<file path="src/rtl/fft_index_sequencer.sv">
// ---------------------------------------------------------------------------
// fft_index_sequencer
//
// Generates the complete index stream for one in-place radix-2 DIT FFT pass:
//   mode 0 : bit-reversed load/reorder indices (idx_a = bitrev(k), idx_b = k)
//   mode 1 : per-stage butterfly address pairs plus twiddle ROM index
// The transform length is chosen at start time (2**cfg_log2n, clamped to
// 1..LOG2_N). Elements leave on a ready/valid interface; every output is a
// register, so the element shown is held stable while out_ready is low.
//
// Ports
//   clk        : clock, all logic on rising edge
//   reset      : synchronous active-high reset (priority over clr)
//   clr        : synchronous abort back to IDLE, no done pulse
//   start      : begin a sequence (only honoured in IDLE)
//   mode       : 0 = bit-reverse load, 1 = butterfly (sampled with start)
//   cfg_log2n  : runtime log2 length (sampled with start)
//   out_ready  : consumer accepts the current element
//   out_valid  : current element is valid
//   idx_a      : mode0 bitrev(k); mode1 top butterfly address
//   idx_b      : mode0 k; mode1 bottom butterfly address
//   tw_idx     : twiddle ROM index (0 in mode 0)
//   stage      : current butterfly stage (0 in mode 0)
//   stage_last : final element of the current stage
//   seq_last   : final element of the whole sequence
//   busy       : sequence in progress
//   done       : one-cycle pulse after the final transfer
// ---------------------------------------------------------------------------
module fft_index_sequencer #(
  parameter int LOG2_N = 10,
  parameter int SW     = $clog2(LOG2_N)
) (
  input  logic              clk,
  input  logic              reset,
  input  logic              clr,
  input  logic              start,
  input  logic              mode,
  input  logic [4:0]        cfg_log2n,
  input  logic              out_ready,
  output logic              out_valid,
  output logic [LOG2_N-1:0] idx_a,
  output logic [LOG2_N-1:0] idx_b,
  output logic [LOG2_N-2:0] tw_idx,
  output logic [SW-1:0]     stage,
  output logic              stage_last,
  output logic              seq_last,
  output logic              busy,
  output logic              done
);

  localparam int         IW    = LOG2_N;
  localparam int         TW    = LOG2_N - 1;
  localparam logic [4:0] L_MAX = 5'(LOG2_N);

  typedef enum logic [1:0] {IDLE, LOAD, BFLY, DONE} state_t;

  state_t        state_reg, state_next;
  logic [IW-1:0] cnt_reg,   cnt_next;    // k in LOAD, j in BFLY
  logic [SW-1:0] stg_reg,   stg_next;
  logic [4:0]    l_reg,     l_next;      // latched, clamped log2 length

  // Stage number widened to the 5-bit length domain so s+1 and L-1-s
  // cannot wrap inside the narrow SW-bit field.
  logic [4:0]    stg5_reg, stg5_next;
  assign stg5_reg  = {{(5-SW){1'b0}}, stg_reg};
  assign stg5_next = {{(5-SW){1'b0}}, stg_next};

  // Registered outputs and their next values
  logic          valid_reg, valid_next;
  logic [IW-1:0] a_reg, a_next, b_reg, b_next;
  logic [TW-1:0] tw_reg, tw_next;
  logic [SW-1:0] st_reg, st_next;
  logic          sl_reg, sl_next, ql_reg, ql_next;
  logic          busy_reg, busy_next, done_reg, done_next;

  logic          xfer;
  logic [IW-1:0] rev_next;
  logic [IW-1:0] mask_next, half_next, pos_next;

  // M-1 for a given L; end of a count is found by compare so the counter
  // never needs a carry bit even at L = LOG2_N.
  function automatic logic [IW-1:0] len_mask(input logic [4:0] l);
    len_mask = {IW{1'b1}} >> (L_MAX - l);
  endfunction

  // Full-width bit reversal of the next counter; shifted down by
  // (LOG2_N - L) it becomes the L-bit reversal with zero upper bits.
  for (genvar gi = 0; gi < IW; gi++) begin : g_rev
    assign rev_next[gi] = cnt_next[IW-1-gi];
  end

  assign xfer = valid_reg & out_ready;

  // Next-state / counter logic
  always_comb begin
    state_next = state_reg;
    cnt_next   = cnt_reg;
    stg_next   = stg_reg;
    l_next     = l_reg;
    unique case (state_reg)
      IDLE: begin
        if (start) begin
          l_next     = (cfg_log2n == 5'd0 || cfg_log2n > L_MAX) ? L_MAX : cfg_log2n;
          cnt_next   = '0;
          stg_next   = '0;
          state_next = mode ? BFLY : LOAD;
        end
      end
      LOAD: begin
        if (xfer) begin
          if (cnt_reg == len_mask(l_reg)) state_next = DONE;
          else                            cnt_next   = cnt_reg + IW'(1);
        end
      end
      BFLY: begin
        if (xfer) begin
          if (cnt_reg == (len_mask(l_reg) >> 1)) begin
            cnt_next = '0;
            if (stg5_reg == l_reg - 5'd1) state_next = DONE;
            else                          stg_next   = stg_reg + SW'(1);
          end else begin
            cnt_next = cnt_reg + IW'(1);
          end
        end
      end
      DONE:    state_next = IDLE;
      default: state_next = IDLE;
    endcase
    if (clr) begin
      state_next = IDLE;
      cnt_next   = '0;
      stg_next   = '0;
    end
  end

  // Element computed from the next counters, so it is registered in the
  // same edge that advances them (element 0 appears right after start).
  always_comb begin
    valid_next = 1'b0;
    a_next     = '0;
    b_next     = '0;
    tw_next    = '0;
    st_next    = '0;
    sl_next    = 1'b0;
    ql_next    = 1'b0;
    busy_next  = 1'b0;
    done_next  = 1'b0;
    mask_next  = len_mask(l_next);
    half_next  = IW'(1) << stg5_next;
    pos_next   = cnt_next & (half_next - IW'(1));
    unique case (state_next)
      LOAD: begin
        valid_next = 1'b1;
        busy_next  = 1'b1;
        a_next     = rev_next >> (L_MAX - l_next);
        b_next     = cnt_next;
        sl_next    = (cnt_next == mask_next);
        ql_next    = sl_next;
      end
      BFLY: begin
        valid_next = 1'b1;
        busy_next  = 1'b1;
        // Insert a zero at bit s of j: that bit selects top/bottom of the pair.
        a_next     = ((cnt_next >> stg5_next) << (stg5_next + 5'd1)) | pos_next;
        b_next     = a_next | half_next;
        tw_next    = TW'(pos_next << (l_next - 5'd1 - stg5_next));
        st_next    = stg_next;
        sl_next    = (cnt_next == (mask_next >> 1));
        ql_next    = sl_next && (stg5_next == l_next - 5'd1);
      end
      DONE:    done_next = 1'b1;
      default: ;
    endcase
  end

  always_ff @(posedge clk) begin
    if (reset) begin
      state_reg <= IDLE;
      cnt_reg   <= '0;
      stg_reg   <= '0;
      l_reg     <= L_MAX;
      valid_reg <= 1'b0;
      a_reg     <= '0;
      b_reg     <= '0;
      tw_reg    <= '0;
      st_reg    <= '0;
      sl_reg    <= 1'b0;
      ql_reg    <= 1'b0;
      busy_reg  <= 1'b0;
      done_reg  <= 1'b0;
    end else begin
      state_reg <= state_next;
      cnt_reg   <= cnt_next;
      stg_reg   <= stg_next;
      l_reg     <= l_next;
      valid_reg <= valid_next;
      a_reg     <= a_next;
      b_reg     <= b_next;
      tw_reg    <= tw_next;
      st_reg    <= st_next;
      sl_reg    <= sl_next;
      ql_reg    <= ql_next;
      busy_reg  <= busy_next;
      done_reg  <= done_next;
    end
  end

  assign out_valid  = valid_reg;
  assign idx_a      = a_reg;
  assign idx_b      = b_reg;
  assign tw_idx     = tw_reg;
  assign stage      = st_reg;
  assign stage_last = sl_reg;
  assign seq_last   = ql_reg;
  assign busy       = busy_reg;
  assign done       = done_reg;

endmodule

</file>
<file path="config.mk">
export PLATFORM = asap7
export DESIGN_NAME = fft_index_sequencer
export DESIGN_NICKNAME = d
export VERILOG_FILES = /design/src/rtl/fft_index_sequencer.sv
export SDC_FILE = /design/constraint.sdc
export NUM_CORES = 1
export LEC_CHECK = 0
export CAP_MARGIN = 20
export CORE_MARGIN = 2
export CORE_UTILIZATION = 59
export CORNER = TC
export CTS_CLUSTER_DIAMETER = 10
export CTS_CLUSTER_SIZE = 12
export DETAILED_ROUTE_END_ITERATION = 16
export DONT_BUFFER_PORTS = 1
export PLACE_DENSITY = 0.89
export SLEW_MARGIN = 0
export SYNTH_ARGS = -nofsm -noshare
export SYNTH_HDL_FRONTEND = slang
export SYNTH_SLANG_ARGS = --single-unit
</file>
<file path="constraint.sdc">
# times in ps, capacitances in fF
create_clock -name clk -period 575 [get_ports clk]
set_input_delay 86.25 -clock clk [delete_from_list [all_inputs] [get_ports clk]]
set_output_delay 86.25 -clock clk [all_outputs]
set_load 0.5 [all_outputs]
</file>
# Yosys cells after proc, flatten, opt, wreduce, memory -nomap -nowiden
# Cells that the tools add are included.
# Widths: inputs -> output; s select.
[op_classes] div_mod_pow=0 eq_ne=12 bitwise=5 muxes=31 multipliers=0 shift=7 n_reduce_logical=6 add_sub_neg=9 order_cmp=1
[op_table] op="$mux 10" n=6
[op_table] op="$pmux 10 s2" n=2
[op_table] op="$pmux 10 s3" n=1
[op_table] op="$eq 10x10->1" n=2
[op_table] op="$eq 10x9->1" n=2
[op_table] op="$mux 4" n=5
[op_table] op="$or 10x10->10" n=2
[op_table] op="$shr 10x5->10 const A" n=2
[op_table] op="$mux 2" n=8
[op_table] op="$mux 5" n=3
[op_table] op="$add 10x1->10 const B" n=1
[op_table] op="$and 10x10->10" n=1
[op_table] op="$eq 4x5->1" n=2
[op_table] op="$shl 1x4->10 const A" n=1
[op_table] op="$shl 10x5->10" n=1
[op_table] op="$shl 10x5->9" n=1
[op_table] op="$shr 10x4->10" n=1
[op_table] op="$shr 10x5->10" n=1
[op_table] op="$sub 10x1->10 const B" n=1
[op_table] op="$sub 4x5->5 const A" n=2
[op_table] op="$sub 5x1->5 const B" n=2
[op_table] op="$eq 2x2->1 const B" n=4
[op_table] op="$pmux 2 s4" n=1
[op_table] op="$pmux 4 s2" n=1
[op_table] op="other kinds (14)" n=18
[totals] latch_bits=0 inputBits=11 romBits=0 register_bits=58 elab_cells=83 mem_bits_rw=0 mem_count=0

# Depth between registers and ports, before layout
# Gate-level depths: netlist of run 1.
[logic_depth] depth_word=13 depth_mapped=19 depth_no_buf=17

# Worst setup path after synthesis of run 1
# OpenSTA, ideal clock, no wires.
[synth_timing] path_kind="register -> register" from="register l_reg[1]" to="register tw_reg[4] (netlist: tw_idx[4])" setup_ps=20.0 n_path_buf=2 slack_ps=-71.9 stages_incl_launch_ff=19 arrival_ps=626.9 required_ps=555.0 path_cell_list="DFFHQNx1 > BUFx6f > XOR2x1 > AND4x2 > XOR2x1 > AND5x2 > NAND3x1 > OR3x1 > NAND3x1 > BUFx2 > NAND2x1 > FAx1 > INVx1 > FAx1 > FAx1 > OR3x1 > NOR2x1 > OA211x2 > AO21x1"
[synth_via] elab_chain_len=11
[synth_rtl] element="from (decl)" line_no="60" source="logic [4:0] l_reg, l_next;"
[synth_rtl] element="from (signal assigned)" line_no="195" source="l_reg <= l_next;"
[synth_rtl] element="$sub 4x5->5 / $sub 5x1->5 (equally long branches)" line_no="83, 119"
[synth_rtl] element="$shr 10x5->10 / $eq 4x5->1 (equally long branches)" line_no="83, 119"
[synth_rtl] element="$eq 10x9->1 / $mux 4 (equally long branches)" line_no="117, 119"
[synth_rtl] element="$mux 4" line_no="117" source="if (cnt_reg == (len_mask(l_reg) >> 1)) begin"
[synth_rtl] element="$mux 4" line_no="116" source="if (xfer) begin"
[synth_rtl] element="$pmux 4 s2" line_no="100" source="unique case (state_reg)"
[synth_rtl] element="$mux 4" line_no="129" source="if (clr) begin"
[synth_rtl] element="$shl 1x4->10" line_no="149" source="half_next = IW'(1) << stg5_next;"
[synth_rtl] element="$sub 10x1->10" line_no="150" source="pos_next = cnt_next & (half_next - IW'(1));"
[synth_rtl] element="$and 10x10->10" line_no="150"
[synth_rtl] element="$shl 10x5->9" line_no="166" source="tw_next = TW'(pos_next << (l_next - 5'd1 - stg5_next));"
[synth_rtl] element="to (signal assigned)" line_no="199" source="tw_reg <= tw_next;"
[synth_rtl] element="to (decl)" line_no="71" source="logic [TW-1:0] tw_reg, tw_next;"
# Parallel ways exist; a longest one is shown, timed or not.
# A chain may end at the register's enable or synchronous reset.

# Worst setup path in the final report of run 1
[layout_timing] from="register l_reg[0]" to="register ql_reg (netlist: seq_last)"
[layout_via] elab_chain_len=10
[layout_rtl] element="$sub 4x5->5 / $sub 5x1->5 (equally long branches)" line_no="83, 119"
[layout_rtl] element="$shr 10x5->10 / $eq 4x5->1 (equally long branches)" line_no="83, 119"
[layout_rtl] element="$eq 10x9->1, or another cell as far along" line_no="117"
[layout_rtl] element="$mux 10, or another cell as far along" line_no="117"
[layout_rtl] element="$mux 10, or another cell as far along" line_no="116"
[layout_rtl] element="$pmux 10 s3 / $pmux 4 s2 (equally long branches)" line_no="100"
[layout_rtl] element="$mux 10 / $mux 4 (equally long branches)" line_no="129"
[layout_rtl] element="$eq 10x9->1 / $eq 4x5->1 (equally long branches)" line_no="168, 169"
[layout_rtl] element="$logic_and 1x1->1" line_no="169" source="ql_next = sl_next && (stg5_next == l_next - 5'd1);"
[layout_rtl] element="$pmux 1 s2 *" line_no="151" source="unique case (state_next)"
[layout_rtl] element="to (signal assigned)" line_no="202" source="ql_reg <= ql_next;"
[layout_rtl] element="to (decl)" line_no="73" source="logic sl_reg, sl_next, ql_reg, ql_next;"
# Every way passes the cells marked *; elsewhere a longest branch is shown, timed or not.

==> results of run 1 <==
==> critical path, stage by stage (launching register included) <==
cell                  delay [ps]
DFFHQNx1_ASAP7_75t_R          58
BUFx6f_ASAP7_75t_R            23
OA21x2_ASAP7_75t_R            30
XNOR2x2_ASAP7_75t_R           40
NOR2x1_ASAP7_75t_R            15
XNOR2x2_ASAP7_75t_R           38
OR5x1_ASAP7_75t_R             61
OA21x2_ASAP7_75t_R            44
OA221x2_ASAP7_75t_R           45
OAI21x1_ASAP7_75t_R           32
BUFx3_ASAP7_75t_R             28
XNOR2x2_ASAP7_75t_R           21
AND4x1_ASAP7_75t_R            29
AND5x1_ASAP7_75t_R            37
OA211x2_ASAP7_75t_R           31
OA21x2_ASAP7_75t_R            24
OA21x2_ASAP7_75t_R            21
==> Yosys cell counts, types with 2 or more instances <==
master                 n  area (µm²)
NOR2x1_ASAP7_75t_R    27        2.36
OR2x2_ASAP7_75t_R     21        1.84
AO22x1_ASAP7_75t_R     9        1.18
AO32x1_ASAP7_75t_R    14        1.63
OA211x2_ASAP7_75t_R   27        3.15
AO211x2_ASAP7_75t_R    2       0.467
FAx1_ASAP7_75t_R       3       0.612
BUFx6f_ASAP7_75t_R     3       0.437
OA22x2_ASAP7_75t_R     2       0.292
OA21x2_ASAP7_75t_R    61        6.23
AND4x1_ASAP7_75t_R    18        1.84
XOR2x1_ASAP7_75t_R     2       0.350
XNOR2x2_ASAP7_75t_R   34        5.45
NAND2x2_ASAP7_75t_R    2       0.292
AOI21x1_ASAP7_75t_R   15        1.75
NAND2x1_ASAP7_75t_R   50        4.37
AOI211x1_ASAP7_75t_R  12        2.10
INVx1_ASAP7_75t_R     75        3.28
OAI22x1_ASAP7_75t_R    8        1.17
OR5x1_ASAP7_75t_R      9        1.05
OR3x1_ASAP7_75t_R     41        3.59
AOI221x1_ASAP7_75t_R   3       0.612
AO31x2_ASAP7_75t_R     5        1.17
AND5x1_ASAP7_75t_R     6       0.700
AND2x2_ASAP7_75t_R    68        5.95
OA31x2_ASAP7_75t_R     7        1.53
BUFx3_ASAP7_75t_R      8       0.700
DFFHQNx1_ASAP7_75t_R  58        16.9
XOR2x2_ASAP7_75t_R    14        2.25
AND2x4_ASAP7_75t_R     2       0.292
AND3x1_ASAP7_75t_R    52        4.55
AO221x1_ASAP7_75t_R   12        1.75
OR4x1_ASAP7_75t_R     19        1.94
OA221x2_ASAP7_75t_R    2       0.467
NOR3x1_ASAP7_75t_R     5       0.802
XNOR2x1_ASAP7_75t_R    4       0.700
OAI21x1_ASAP7_75t_R   26        3.03
AO21x1_ASAP7_75t_R    68        5.95
BUFx2_ASAP7_75t_R     46        3.35
AOI22x1_ASAP7_75t_R    4       0.583
NAND3x1_ASAP7_75t_R    9        1.44
==> cell usage in the layout, fill, tap and decap left out, drive strengths merged, types with 9 or more instances in the layout <==
| master | instances |
|---|---|
| AOI21 | 15 |
| INV | 83 |
| AO32 | 14 |
| XOR2 | 16 |
| OR3 | 41 |
| OA211 | 27 |
| OA21 | 61 |
| AOI211 | 12 |
| AO21 | 68 |
| AND2 | 70 |
| AND3 | 53 |
| BUF | 144 |
| AND4 | 19 |
| AO221 | 12 |
| OAI21 | 26 |
| XNOR2 | 38 |
| OR4 | 19 |
| NAND3 | 10 |
| AO22 | 10 |
| DFFHQN | 58 |
| OR5 | 9 |
| NAND2 | 52 |
| NOR2 | 27 |
| OR2 | 21 |
==> routing by layer <==
metal / vias to the layer above / track usage [%] / routed length [µm] / share of wire [%]
M5: 0 / 2.59 / 85 / 3.1
M1: 3265 / - / - / -
M4: 94 / 3.21 / 435 / 16
M7: - / 0 / 0 / 0
M3: 952 / 23.2 / 1390 / 51
M6: 0 / 0 / 0 / 0
M2: 4714 / 23.3 / 816 / 30
==> per-stage QoR <==
stage	setup slack (ps)	setup TNS [ps]
6_report	-17.3	-137
3_3_place_gp	-6.02	-14.0
3_5_place_dp	-17.6	-86.1
2_1_floorplan	-38.6	-186
5_1_grt	-28.6	-341
4_1_cts	-16.9	-54.4
==> how the worst min path moves through the flow <==
stage,end,slack (ps),depth (start not counted)
after floorplan,l_reg[4]$_SDFF_PP0_,87,2
after global placement,l_reg[2]$_SDFF_PP0_,85,1
after detailed placement,l_reg[2]$_SDFF_PP0_,86,1
after CTS,l_reg[2]$_SDFF_PP0_,14,1
after global routing,l_reg[2]$_SDFF_PP0_,9,1
final,l_reg[2]$_SDFF_PP0_,12,1
==> cells by family after synthesis <==
family	after synthesis	share of synthesized area, %
and+or+nand+nor	333	32.0
adders and majority gates	3	0.616
xor gates and xnor gates	54	8.79
AOI/OAI and AO/OA	279	33.5
DFF	58	17.0
buffers and inverters	135	8.09
==> what timing repair did <==
action	in CTS	in global routing
resized for setup	4	21
setup buffers	4	6
pin swaps	9	15
setup endpoints to repair	15	30
==> power by group through the flow <==
stage | Combinational (mW) | Sequential (mW) | Clock, mW
after global routing | 0.0845 | 0.121 | 0.110
after floorplan | 0.0659 | 0.125 | 0
after global placement | 0.0775 | 0.126 | 0
after detailed placement | 0.0785 | 0.126 | 0
final | 0.0824 | 0.121 | 0.106
after CTS | 0.0794 | 0.121 | 0.106
==> area by class of cell <==
cell class	count	share of cell area (%)
well taps	94	2.43
inverters	77	3.10
clock inverters	6	0.505
repair buffers	134	11.1
clock buffers	10	1.20
multi-input cells	669	66.6
flip-flops and latches	58	15.0
==> qor.yml, run 1 <==
sta:
  finalHoldViolations: 0
  max_slew.worst_pin.slew_ps: 112
  max_freq_mhz: 1690
  fin_ws_ps: -17.3
  slew_headroom_pct: 64.9
  timing.final.crit_period_ps: 592
  slew_viol_final: 0
  finalClockSkew_ps: 4.23
  post-route-period-util_pct: 103
  holdWs_ps: 12.0
  setup_viol_count_final: 16
  rsz0062_at_grt: "true"
layout:
  final_layout_size_suffix_gt1_share_pct: 44.0
  area.growth.synth_to_final_pct: 13.2
  postLayoutCellArea_um2: 113
  layout.filler_cells: 743
  antenna_cells: 0
  final-seq-area_um2: 16.9
  final_net_count: 963
  non_filler_instance_count_after_layout: 1048
  finish.utilization_pct: 68.7
  multi_input_comb_area_um2: 75.0
cts:
  max_root_sink_buffers: 2
  cts_htree_levels: 3
  worstSkewPairLatency_ps: 65
  worst_setup_hold_path_clk_slew_ps: 24
  cts_inserted_buffers: 9
  clock-sinks: 58
  tritoncts: "done"
  hold_buffers: 0
  clock-root-buffer: "BUFx4_ASAP7_75t_R"
worst_setup_path:
  timing.setup.critical_path_class: "reg -> reg"
  worstPathRequired_ps: 629
  timing.critical_path.to: "seq_last$_SDFF_PP0_"
  reg2reg_depth: 16
  worstPathMaxFanout: 7
  crit_path_launch_type: "flip-flop"
  worst_ep_arrival_time_ps: 647
  reg2reg_setup_slack_ps: -17
  r2r_start: "l_reg[0]$_SDFF_PP0_"
  endpoint_kind: "flip-flop"
  critPathLaunch: "l_reg[0]$_SDFF_PP0_"
  reg2reg_to: "seq_last$_SDFF_PP0_"
floorplanning:
  io_pins: 49
  design.die.area_um2: 288
  placeableCoreArea_um2: 164
  die_height_um: 17.0
  dieWidth_um: 17.0
  row_count: 47
  initial_utilization_pct: 60.7
outcome:
  outcome: "finished, violations left"
  failed_checks: "negative setup slack"
logic_synthesis:
  part_of_the_yosys_area_used_for_sequential_elements_pct: 17.0
  mappedNetlistArea_um2: 99.5
  synth.net_count: 876
  proportion_of_synthesized_flip_flops_having_asynchronous_set_or_reset_pct: 0
  yosys_warnings: 1
  number_of_synthesized_register_bits: 58
  postSynth.topFlopCell: "DFFHQNx1_ASAP7_75t_R"
  yosys.cell_types.count: 50
  syn-mean-instance-area_um2: 0.115
  synthesis.instances: 862
power_and_ir_drop:
  p_int_mw: 0.210
  leakage_nw: 129
  switching_share_pct: 32.0
  share_seq_of_total_power_pct: 39.0
  power_per_cell_area_nw_per_um2: 2750
  total_switching_power_mw: 0.0991
  power_frac_comb_pct: 26.7
  ir_drop_uv: 1320
  total_power_mw: 0.309
  power.clock.fraction_pct: 34.3
placement:
  place.detailed.hpwl_um: 2140
  dpl_cell_area_um2: 109
  gp_routability_congestion: 0.662
  io_buffers: 0
  dp_cells: 1022
detailed_routing:
  detail_route.iter0.violations: 360
  drtPass1Iterations: 4
  drt-vias-per-instance: 8.61
  postRouteWirelength_um: 2730
  via_count: 9025
  postRouteAntennaNets: 0
  post_drt_wl_per_cell_um: 2.60
  drcViolationCount: 0
global_routing:
  gr-usage-all-layers_pct: 10.9
  grt.overflow.total: 0
  maximum_number_of_pins_on_one_net_before_global_route_repair: 35
  wire_length_of_the_first_global_routing_pass_um: 4030
  grt_pass1_vias: 7729
min_path:
  timing.hold.worst.start: "reset"
  hp_class: "in -> reg"
run:
  max_cap_viol_count: 0
Power figures use the tool's default switching activity.
==> inputs of run 2 (changes only) <==
CTS_BUF_LIST = BUFx2_ASAP7_75t_R BUFx4_ASAP7_75t_R BUFx8_ASAP7_75t_R   (was not set)
GPL_TIMING_DRIVEN = 0   (was not set)
==> run 2 against run 1 <==
  * Global-route usage rose by 0.22 points
  * Hold slack gained 39 ps
  * First-iteration DRC count increased by 18%
  * Register-to-register slack worse by 17 ps
  * Worst setup slack got worse by 17 ps
  * The run still ends with negative setup slack unresolved
  * Non-clock buffer count shrank 9
  * Critical endpoint is now tw_idx[5]$_SDFF_PP0_
  * Highest routed layer is now M6
  * Power fell by 5.7%
  * Clock skew rose by 0.36 ps
  * Die area unchanged
  * Sequential power is essentially flat
  * Via count rose by 0.95%
==> qor.yml, run 2 (same netlist as run 1, synthesis figures left out) <==
detailed_routing:
  via_count: 9111  # +0.95%
  drt-vias-per-instance: 8.77  # +1.8%
  drtPass1Iterations: 8  # +4
  detailroute.wirelength.m3_um: 1370  # -1.6%
  wirelength_m2_um: 818  # +0.25%
  postRouteAntennaNets: 0  # unchanged
  post_drt_wl_per_cell_um: 2.68  # +3.0%
  route.m4.wl_um: 468  # +7.6%
  postRouteWirelength_um: 2780  # +2.1%
  drcViolationCount: 0  # unchanged
  detail_route.iter0.violations: 426  # +18%
cts:
  max_root_sink_buffers: 2  # unchanged
  cts_inserted_buffers: 9  # unchanged
  clock-root-buffer: "BUFx4_ASAP7_75t_R"
  hold_buffers: 0  # unchanged
  cts_htree_levels: 3  # unchanged
  clock-sinks: 58  # unchanged
  tritoncts: "done"
  worst_setup_hold_path_clk_slew_ps: 25  # about the same
  worstSkewPairLatency_ps: 65  # about the same
placement:
  gp_routability_congestion: 0.619  # -6.4%
  place.detailed.hpwl_um: 1970  # -8.0%
  placement.setup.worst_slack_ps: -94.2  # -76.6 ps
  dp_cells: 956  # -6.5%
  io_buffers: 0  # unchanged
worst_setup_path:
  endpoint_kind: "flip-flop"
  r2r_start: "l_reg[2]$_SDFF_PP0_"
  reg2reg_depth: 18  # +2
  reg2reg_setup_slack_ps: -34  # -17 ps
  crit_path_launch_type: "flip-flop"
  timing.setup.critical_path_class: "reg -> reg"
  worst_ep_arrival_time_ps: 662  # +16 ps
  worstPathMaxFanout: 8  # +1
  reg2reg_to: "tw_idx[5]$_SDFF_PP0_"
  worstPathRequired_ps: 628  # -2 ps
global_routing:
  maximum_number_of_pins_on_one_net_before_global_route_repair: 13  # -63%
  m4_usage_pct: 3.55  # +0.34 points
  grt.overflow.total: 0  # unchanged
  globalRoute.busiestLayer: "M2"
  grtUsagem3_pct: 23.0  # -0.20 points
  grt_pass1_vias: 7694  # -0.45%
  wire_length_of_the_first_global_routing_pass_um: 4120  # +2.1%
  gr-usage-all-layers_pct: 11.1  # +0.22 points
  use_m2_pct: 24.2  # +0.84 points
sta:
  finalClockSkew_ps: 4.59  # +0.358 ps
  slew_viol_final: 0  # unchanged
  slew_headroom_pct: 71.9  # +7.0 points
  fin_ws_ps: -34.3  # -17.1 ps
  timing.final.crit_period_ps: 609  # +17.1 ps
  post-route-period-util_pct: 106  # +3.0 points
  fin_setup_tns_ps: -372  # -235 ps
  max_slew.worst_pin.slew_ps: 89.9  # -22.4 ps
  setup_viol_count_final: 25  # +9
  rsz0062_at_grt: "true"
  finalHoldViolations: 0  # unchanged
  max_freq_mhz: 1640  # -2.8%
run:
  max_cap_viol_count: 0  # unchanged
layout:
  layout.filler_cells: 729  # -1.9%
  non_filler_instance_count_after_layout: 1039  # -0.86%
  area.growth.synth_to_final_pct: 14.1
  most-common-layout-cells: "INVx1_ASAP7_75t_R (70), AND2x2_ASAP7_75t_R (66), AO21x1_ASAP7_75t_R (64)"
  final_layout_size_suffix_gt1_share_pct: 45.9  # +1.9 points
  final_net_count: 954  # -0.93%
  finish.utilization_pct: 69.3  # +0.59 points
  final_common_cell: "INVx1_ASAP7_75t_R"
  antenna_cells: 0  # unchanged
floorplanning:
  row_count: 47  # unchanged
  die_height_um: 17.0  # unchanged
  dieWidth_um: 17.0  # unchanged
  io_pins: 49  # unchanged
  placeableCoreArea_um2: 164  # unchanged
  design.die.area_um2: 288  # unchanged
  initial_utilization_pct: 60.7  # unchanged
min_path:
  hold_path_depth: 2  # +1
  hp_class: "in -> reg"
  hold_end: "cnt_reg[9]$_SDFF_PP0_"
  timing.hold.worst.start: "reset"
outcome:
  outcome: "finished, violations left"
  failed_checks: "negative setup slack"
power_and_ir_drop:
  total_power_mw: 0.291  # -5.7%
  ir_drop_uv: 1350  # +2.5%
  leakage_nw: 130  # +0.51%
  power_per_cell_area_nw_per_um2: 2570  # -6.5%
[run 2: cell types whose count changed in the layout (fill, tap and decap cells not counted), sizes merged]
cell / before / now
BUF: 144 / 134
CKINVDC: 0 / 1
[run 2: report_power, final]
part	internal (mW)	total, mW	leakage (nW)	switching (mW)
combinational	0.0368	0.0819	115	0.0450
sequential	0.120	0.120	12.7	0.000508
clock	0.0346	0.0892	1.83	0.0547
[run 2: worst max path at each step]
stage,start,endpoint,slack (ps),depth (start not counted)
floorplan,l_reg[1]$_SDFF_PP1_,tw_idx[5]$_SDFF_PP0_,-39,17
global placement,l_reg[3]$_SDFF_PP1_,tw_idx[5]$_SDFF_PP0_,-85,16
detailed placement,l_reg[3]$_SDFF_PP1_,tw_idx[5]$_SDFF_PP0_,-94,16
CTS,l_reg[2]$_SDFF_PP0_,tw_idx[5]$_SDFF_PP0_,-30,17
global route,l_reg[2]$_SDFF_PP0_,tw_idx[5]$_SDFF_PP0_,-48,18
finish,l_reg[2]$_SDFF_PP0_,tw_idx[5]$_SDFF_PP0_,-34,18
[run 2: through the flow]
step	cell area [µm²]	hold slack, ps
final	114	51.1
after global routing	114	48.4
after CTS	110	47.0
after detailed placement	103	97.0
after global placement	103	96.7
after floorplan	99.8	87.4
[run 2: critical path: stages, from the launching register on]
cell	delay (ps)
DFFHQNx1_ASAP7_75t_R	70
BUFx6f_ASAP7_75t_R	28
AND3x1_ASAP7_75t_R	27
AOI211x1_ASAP7_75t_R	17
XOR2x2_ASAP7_75t_R	45
AND5x2_ASAP7_75t_R	40
NAND3x1_ASAP7_75t_R	14
OR3x1_ASAP7_75t_R	43
NAND3x2_ASAP7_75t_R	25
BUFx6f_ASAP7_75t_R	22
NAND2x2_ASAP7_75t_R	9
FAx1_ASAP7_75t_R	22
INVx1_ASAP7_75t_R	18
FAx1_ASAP7_75t_R	32
FAx1_ASAP7_75t_R	64
OR3x1_ASAP7_75t_R	47
NOR2x2_ASAP7_75t_R	24
OA211x2_ASAP7_75t_R	30
AO21x1_ASAP7_75t_R	16
[run 2: layer usage]
metal  vias up  share of wire (%)
M1        3246                  -
M2        4666                 29
M3        1047                 49
M4         148                 17
M5           4                4.5
M6           0               0.11
M7           -                  0
[run 2: area by class of cell]
class | instances | area (µm²) | area share [%]
Sequential cell | 58 | 16.9 | 14.9
Clock inverter | 7 | 0.846 | 0.745
Multi-Input combinational cell | 669 | 76.5 | 67.4
Tap cell | 94 | 2.74 | 2.41
Timing Repair Buffer | 68 | 6.65 | 5.86
Inverter | 77 | 3.51 | 3.09
Clock buffer | 9 | 0.919 | 0.809
Buffer | 57 | 5.39 | 4.75
[run 2: timing repair]
item,CTS,global route
cloned,1,0
setup buffers,45,26
pin swaps,45,67
setup endpoints to repair,32,30
endpoints found under the hold margin,0,0
resized for setup,49,28
==> inputs of run 3 (changes only) <==
ABC_AREA = 1   (was not set)
==> run 3 against run 2 <==
  * The flow still finishes with violations (negative setup slack)
  * Routed wire length decreased by 7.7%
  * Clock skew shrank 1.4 ps
  * Critical path type unchanged
  * Sequential share of layout area is 0.16 points lower
  * Count of clock-buffer cells in the layout increased by 3
  * Worst setup slack worse by 62 ps
==> qor.yml, run 3 <==
outcome:
  outcome: "finished, violations left"
  failed_checks: "negative setup slack"
power_and_ir_drop:
  switching_share_pct: 36.1  # +1.8 points
  leakage_nw: 119  # -8.5%
  total_power_mw: 0.323  # +11%
  power.clock.fraction_pct: 24.4  # -6.2 points
  share_seq_of_total_power_pct: 37.5  # -3.8 points
  power_frac_comb_pct: 38.1  # +10 points
  ir_drop_uv: 1310  # -2.9%
  total_switching_power_mw: 0.117  # +17%
  p_int_mw: 0.206  # +7.9%
  power_per_cell_area_nw_per_um2: 2820  # +9.8%
layout:
  final_layout_size_suffix_gt1_share_pct: 30.3  # -16 points
  most-common-layout-cells: "INVx1_ASAP7_75t_R (122), NOR2x1_ASAP7_75t_R (119), OAI21x1_ASAP7_75t_R (89), AOI21x1_ASAP7_75t_R (89), NAND2x1_ASAP7_75t_R (85)"
  final_net_count: 1037  # +8.7%
  non_filler_instance_count_after_layout: 1121  # +7.9%
  antenna_cells: 0  # unchanged
  final_common_cell: "INVx1_ASAP7_75t_R"
  postLayoutCellArea_um2: 115  # +0.96%
  area.growth.synth_to_final_pct: 14.4
detailed_routing:
  post_drt_wl_per_cell_um: 2.29  # -14%
  detailroute.wirelength.m3_um: 1350  # -1.5%
  via_count: 8569  # -5.9%
  wirelength_m2_um: 797  # -2.6%
  drcViolationCount: 0  # unchanged
  postRouteAntennaNets: 0  # unchanged
  drt-vias-per-instance: 7.64  # -13%
  postRouteWirelength_um: 2570  # -7.7%
  highest-signal-layer: "M7"
  drtPass1Iterations: 6  # -2
  detail_route.iter0.violations: 136  # -68%
  route.m4.wl_um: 335  # -28%
worst_setup_path:
  worstPathMaxFanout: 6  # -2
  worst_ep_arrival_time_ps: 720  # +58 ps
  timing.setup.critical_path_class: "reg -> reg"
  worstPathRequired_ps: 624  # -3 ps
  endpoint_kind: "flip-flop"
  crit_path_launch_type: "flip-flop"
placement:
  io_buffers: 0  # unchanged
  placement.setup.worst_slack_ps: -165  # -70.3 ps
  gp_routability_congestion: 0.635  # +2.6%
  place.detailed.hpwl_um: 1770  # -10%
  dpl_cell_area_um2: 104  # +0.92%
  dp_cells: 1017  # +6.4%
logic_synthesis:
  mappedNetlistArea_um2: 100  # +0.72%
  yosys.cell_count.top_type: "INVx1_ASAP7_75t_R"
  synth_top_area_cell: "DFFHQNx1_ASAP7_75t_R"
  number_of_synthesized_register_bits: 58  # unchanged
  yosys.cell_types.count: 40  # -20%
  syn-mean-instance-area_um2: 0.109  # -5.9%
  synth_commonest_cells: "INVx1_ASAP7_75t_R (139), NOR2x1_ASAP7_75t_R (126), NAND2x1_ASAP7_75t_R (91), AOI21x1_ASAP7_75t_R (89), OAI21x1_ASAP7_75t_R (89)"
  synth.net_count: 937  # +7.0%
  postSynth.topFlopCell: "DFFHQNx1_ASAP7_75t_R"
  part_of_the_yosys_area_used_for_sequential_elements_pct: 16.9  # -0.12 points
  post_synth_main_area_contributors: "DFFHQNx1_ASAP7_75t_R (17%), NOR2x1_ASAP7_75t_R (11%), AOI21x1_ASAP7_75t_R (10%)"
  post-synth-top-area-fraction_pct: 16.9  # -0.12 points
  yosys_warnings: 1  # unchanged
  proportion_of_synthesized_flip_flops_having_asynchronous_set_or_reset_pct: 0  # unchanged
  synthesis.instances: 923  # +7.1%
cts:
  max_root_sink_buffers: 2  # unchanged
  tritoncts: "done"
  worst_setup_hold_path_clk_slew_ps: 20  # -5 ps
  hold_buffers: 0  # unchanged
  cts_inserted_buffers: 9  # unchanged
  clock-sinks: 58  # unchanged
  cts_htree_levels: 3  # unchanged
  worstSkewPairLatency_ps: 62  # -4 ps
  clock-root-buffer: "BUFx4_ASAP7_75t_R"
floorplanning:
  io_pins: 49  # unchanged
  initial_utilization_pct: 60.9  # +0.18 points
  dieWidth_um: 17.0  # +0.28%
  placeableCoreArea_um2: 164  # +0.42%
  design.die.area_um2: 290  # +0.55%
  row_count: 47  # unchanged
  die_height_um: 17.0  # +0.28%
min_path:
  hp_class: "in -> reg"
global_routing:
  grt.overflow.total: 0  # unchanged
  grt_pass1_vias: 7542  # -2.0%
  gr-usage-all-layers_pct: 10.4  # -0.73 points
  maximum_number_of_pins_on_one_net_before_global_route_repair: 11  # -2
  wire_length_of_the_first_global_routing_pass_um: 3850  # -6.5%
sta:
  max_freq_mhz: 1490  # -9.2%
  max_slew.worst_pin.slew_ps: 127  # +37.5 ps
  fin_setup_tns_ps: -1550  # -1177 ps
  fin_ws_ps: -95.9  # -61.6 ps
  slew_headroom_pct: 60.2  # -12 points
  finalHoldViolations: 0  # unchanged
  finalClockSkew_ps: 3.21  # -1.38 ps
  timing.final.crit_period_ps: 671  # +61.6 ps
  slew_viol_final: 0  # unchanged
  setup_viol_count_final: 30  # +20%
  rsz0062_at_grt: "true"
  post-route-period-util_pct: 117  # +11 points
run:
  max_cap_viol_count: 0  # unchanged
[run 3: cell count changes after synthesis, moves of 20 or more]
cell	delta
OAI21x1_ASAP7_75t_R	+63
AND2x2_ASAP7_75t_R	-27
XOR2x2_ASAP7_75t_R	+26
INVx1_ASAP7_75t_R	+64
AOI21x1_ASAP7_75t_R	+74
OA211x2_ASAP7_75t_R	-23
OA21x2_ASAP7_75t_R	-45
NAND2x1_ASAP7_75t_R	+41
NOR2x1_ASAP7_75t_R	+99
AND3x1_ASAP7_75t_R	-20
XNOR2x2_ASAP7_75t_R	-28
OR3x1_ASAP7_75t_R	-29
[run 3: power groups by stage]
stage,logic [mW],registers (mW),clock network [mW]
6_report,0.123,0.121,0.0790
5_1_grt,0.126,0.121,0.0824
4_1_cts,0.117,0.121,0.0783
3_5_place_dp,0.106,0.126,0
3_3_place_gp,0.105,0.126,0
2_1_floorplan,0.0962,0.126,0
[run 3: path summary, 6_finish.rpt]
| path | startpoint | end | slack, ps | cells past startpoint |
|---|---|---|---|---|
| worst max-delay path | l_reg[1]$_SDFF_PP1_ | tw_idx[4]$_SDFF_PP0_ | -96 | 24 |
| worst min-delay path | reset | stg_reg[0]$_SDFF_PP0_ | 23 | 1 |
| worst max register to register | l_reg[1]$_SDFF_PP1_ | tw_idx[4]$_SDFF_PP0_ | -96 | 24 |
| worst min register to register | cnt_reg[9]$_SDFF_PP0_ | cnt_reg[9]$_SDFF_PP0_ | 99 | 4 |
[run 3: what timing repair did]
item,CTS,global route
setup endpoints to repair,30,33
cloned,0,0
pin swaps,77,45
gates resized for setup,36,8
setup buffers,70,19
[run 3: area by class of cell]
class	instances	area, µm²
Clock inverter	3	0.204
Clock buffer	12	1.14
Multi-Input combinational cell	680	74.6
Tap cell	94	2.74
Sequential cell	58	16.9
Inverter	144	6.68
Buffer	41	3.76
Timing Repair Buffer	89	8.60
Fill cell	753	49.8
[run 3: routing by layer]
metal | GRT usage [%] | vias up
M7 | 0.0397 | -
M6 | 0 | 2
M5 | 2.71 | 2
M4 | 2.41 | 112
M3 | 22.7 | 769
M2 | 22.0 | 4507
M1 | - | 3177
[run 3: cells by family after synthesis]
logic type | after synthesis | share of synthesized area, %
buffers and inverters | 185 | 9.63
AO/OA/AOI/OAI | 281 | 31.8
flip-flops | 58 | 16.9
AND/OR/NAND/NOR | 349 | 33.6
adder cells (fa/ha/maj) | 3 | 0.611
XOR/XNOR | 47 | 7.54
[run 3: critical path, cell delays in order, from the launching register on]
cell and delay [ps]:
DFFHQNx1_ASAP7_75t_R 55, BUFx6f_ASAP7_75t_R 23, BUFx3_ASAP7_75t_R 18, NAND2x1_ASAP7_75t_R 12
XOR2x2_ASAP7_75t_R 36, XOR2x2_ASAP7_75t_R 27, AO21x1_ASAP7_75t_R 22, OR2x2_ASAP7_75t_R 31
NAND2x1_ASAP7_75t_R 35, INVx1_ASAP7_75t_R 26, AOI21x1_ASAP7_75t_R 18, AOI21x1_ASAP7_75t_R 14
NOR2x1_ASAP7_75t_R 19, BUFx6f_ASAP7_75t_R 22, BUFx12f_ASAP7_75t_R 16, NAND2x2_ASAP7_75t_R 8
FAx1_ASAP7_75t_R 23, INVx1_ASAP7_75t_R 22, FAx1_ASAP7_75t_R 39, FAx1_ASAP7_75t_R 32
XOR2x2_ASAP7_75t_R 41, AND4x2_ASAP7_75t_R 39, AND2x4_ASAP7_75t_R 24, OA21x2_ASAP7_75t_R 22
OA31x2_ASAP7_75t_R 27
[run 3: through the flow]
stage / util [%] / hold WS, ps
after floorplan: - / 85.7
after global placement: 62.9 / 87.7
after detailed placement: 62.9 / 88.2
after CTS: 68.5 / 20.8
after global routing: 69.7 / 22.0
final: 69.7 / 22.8
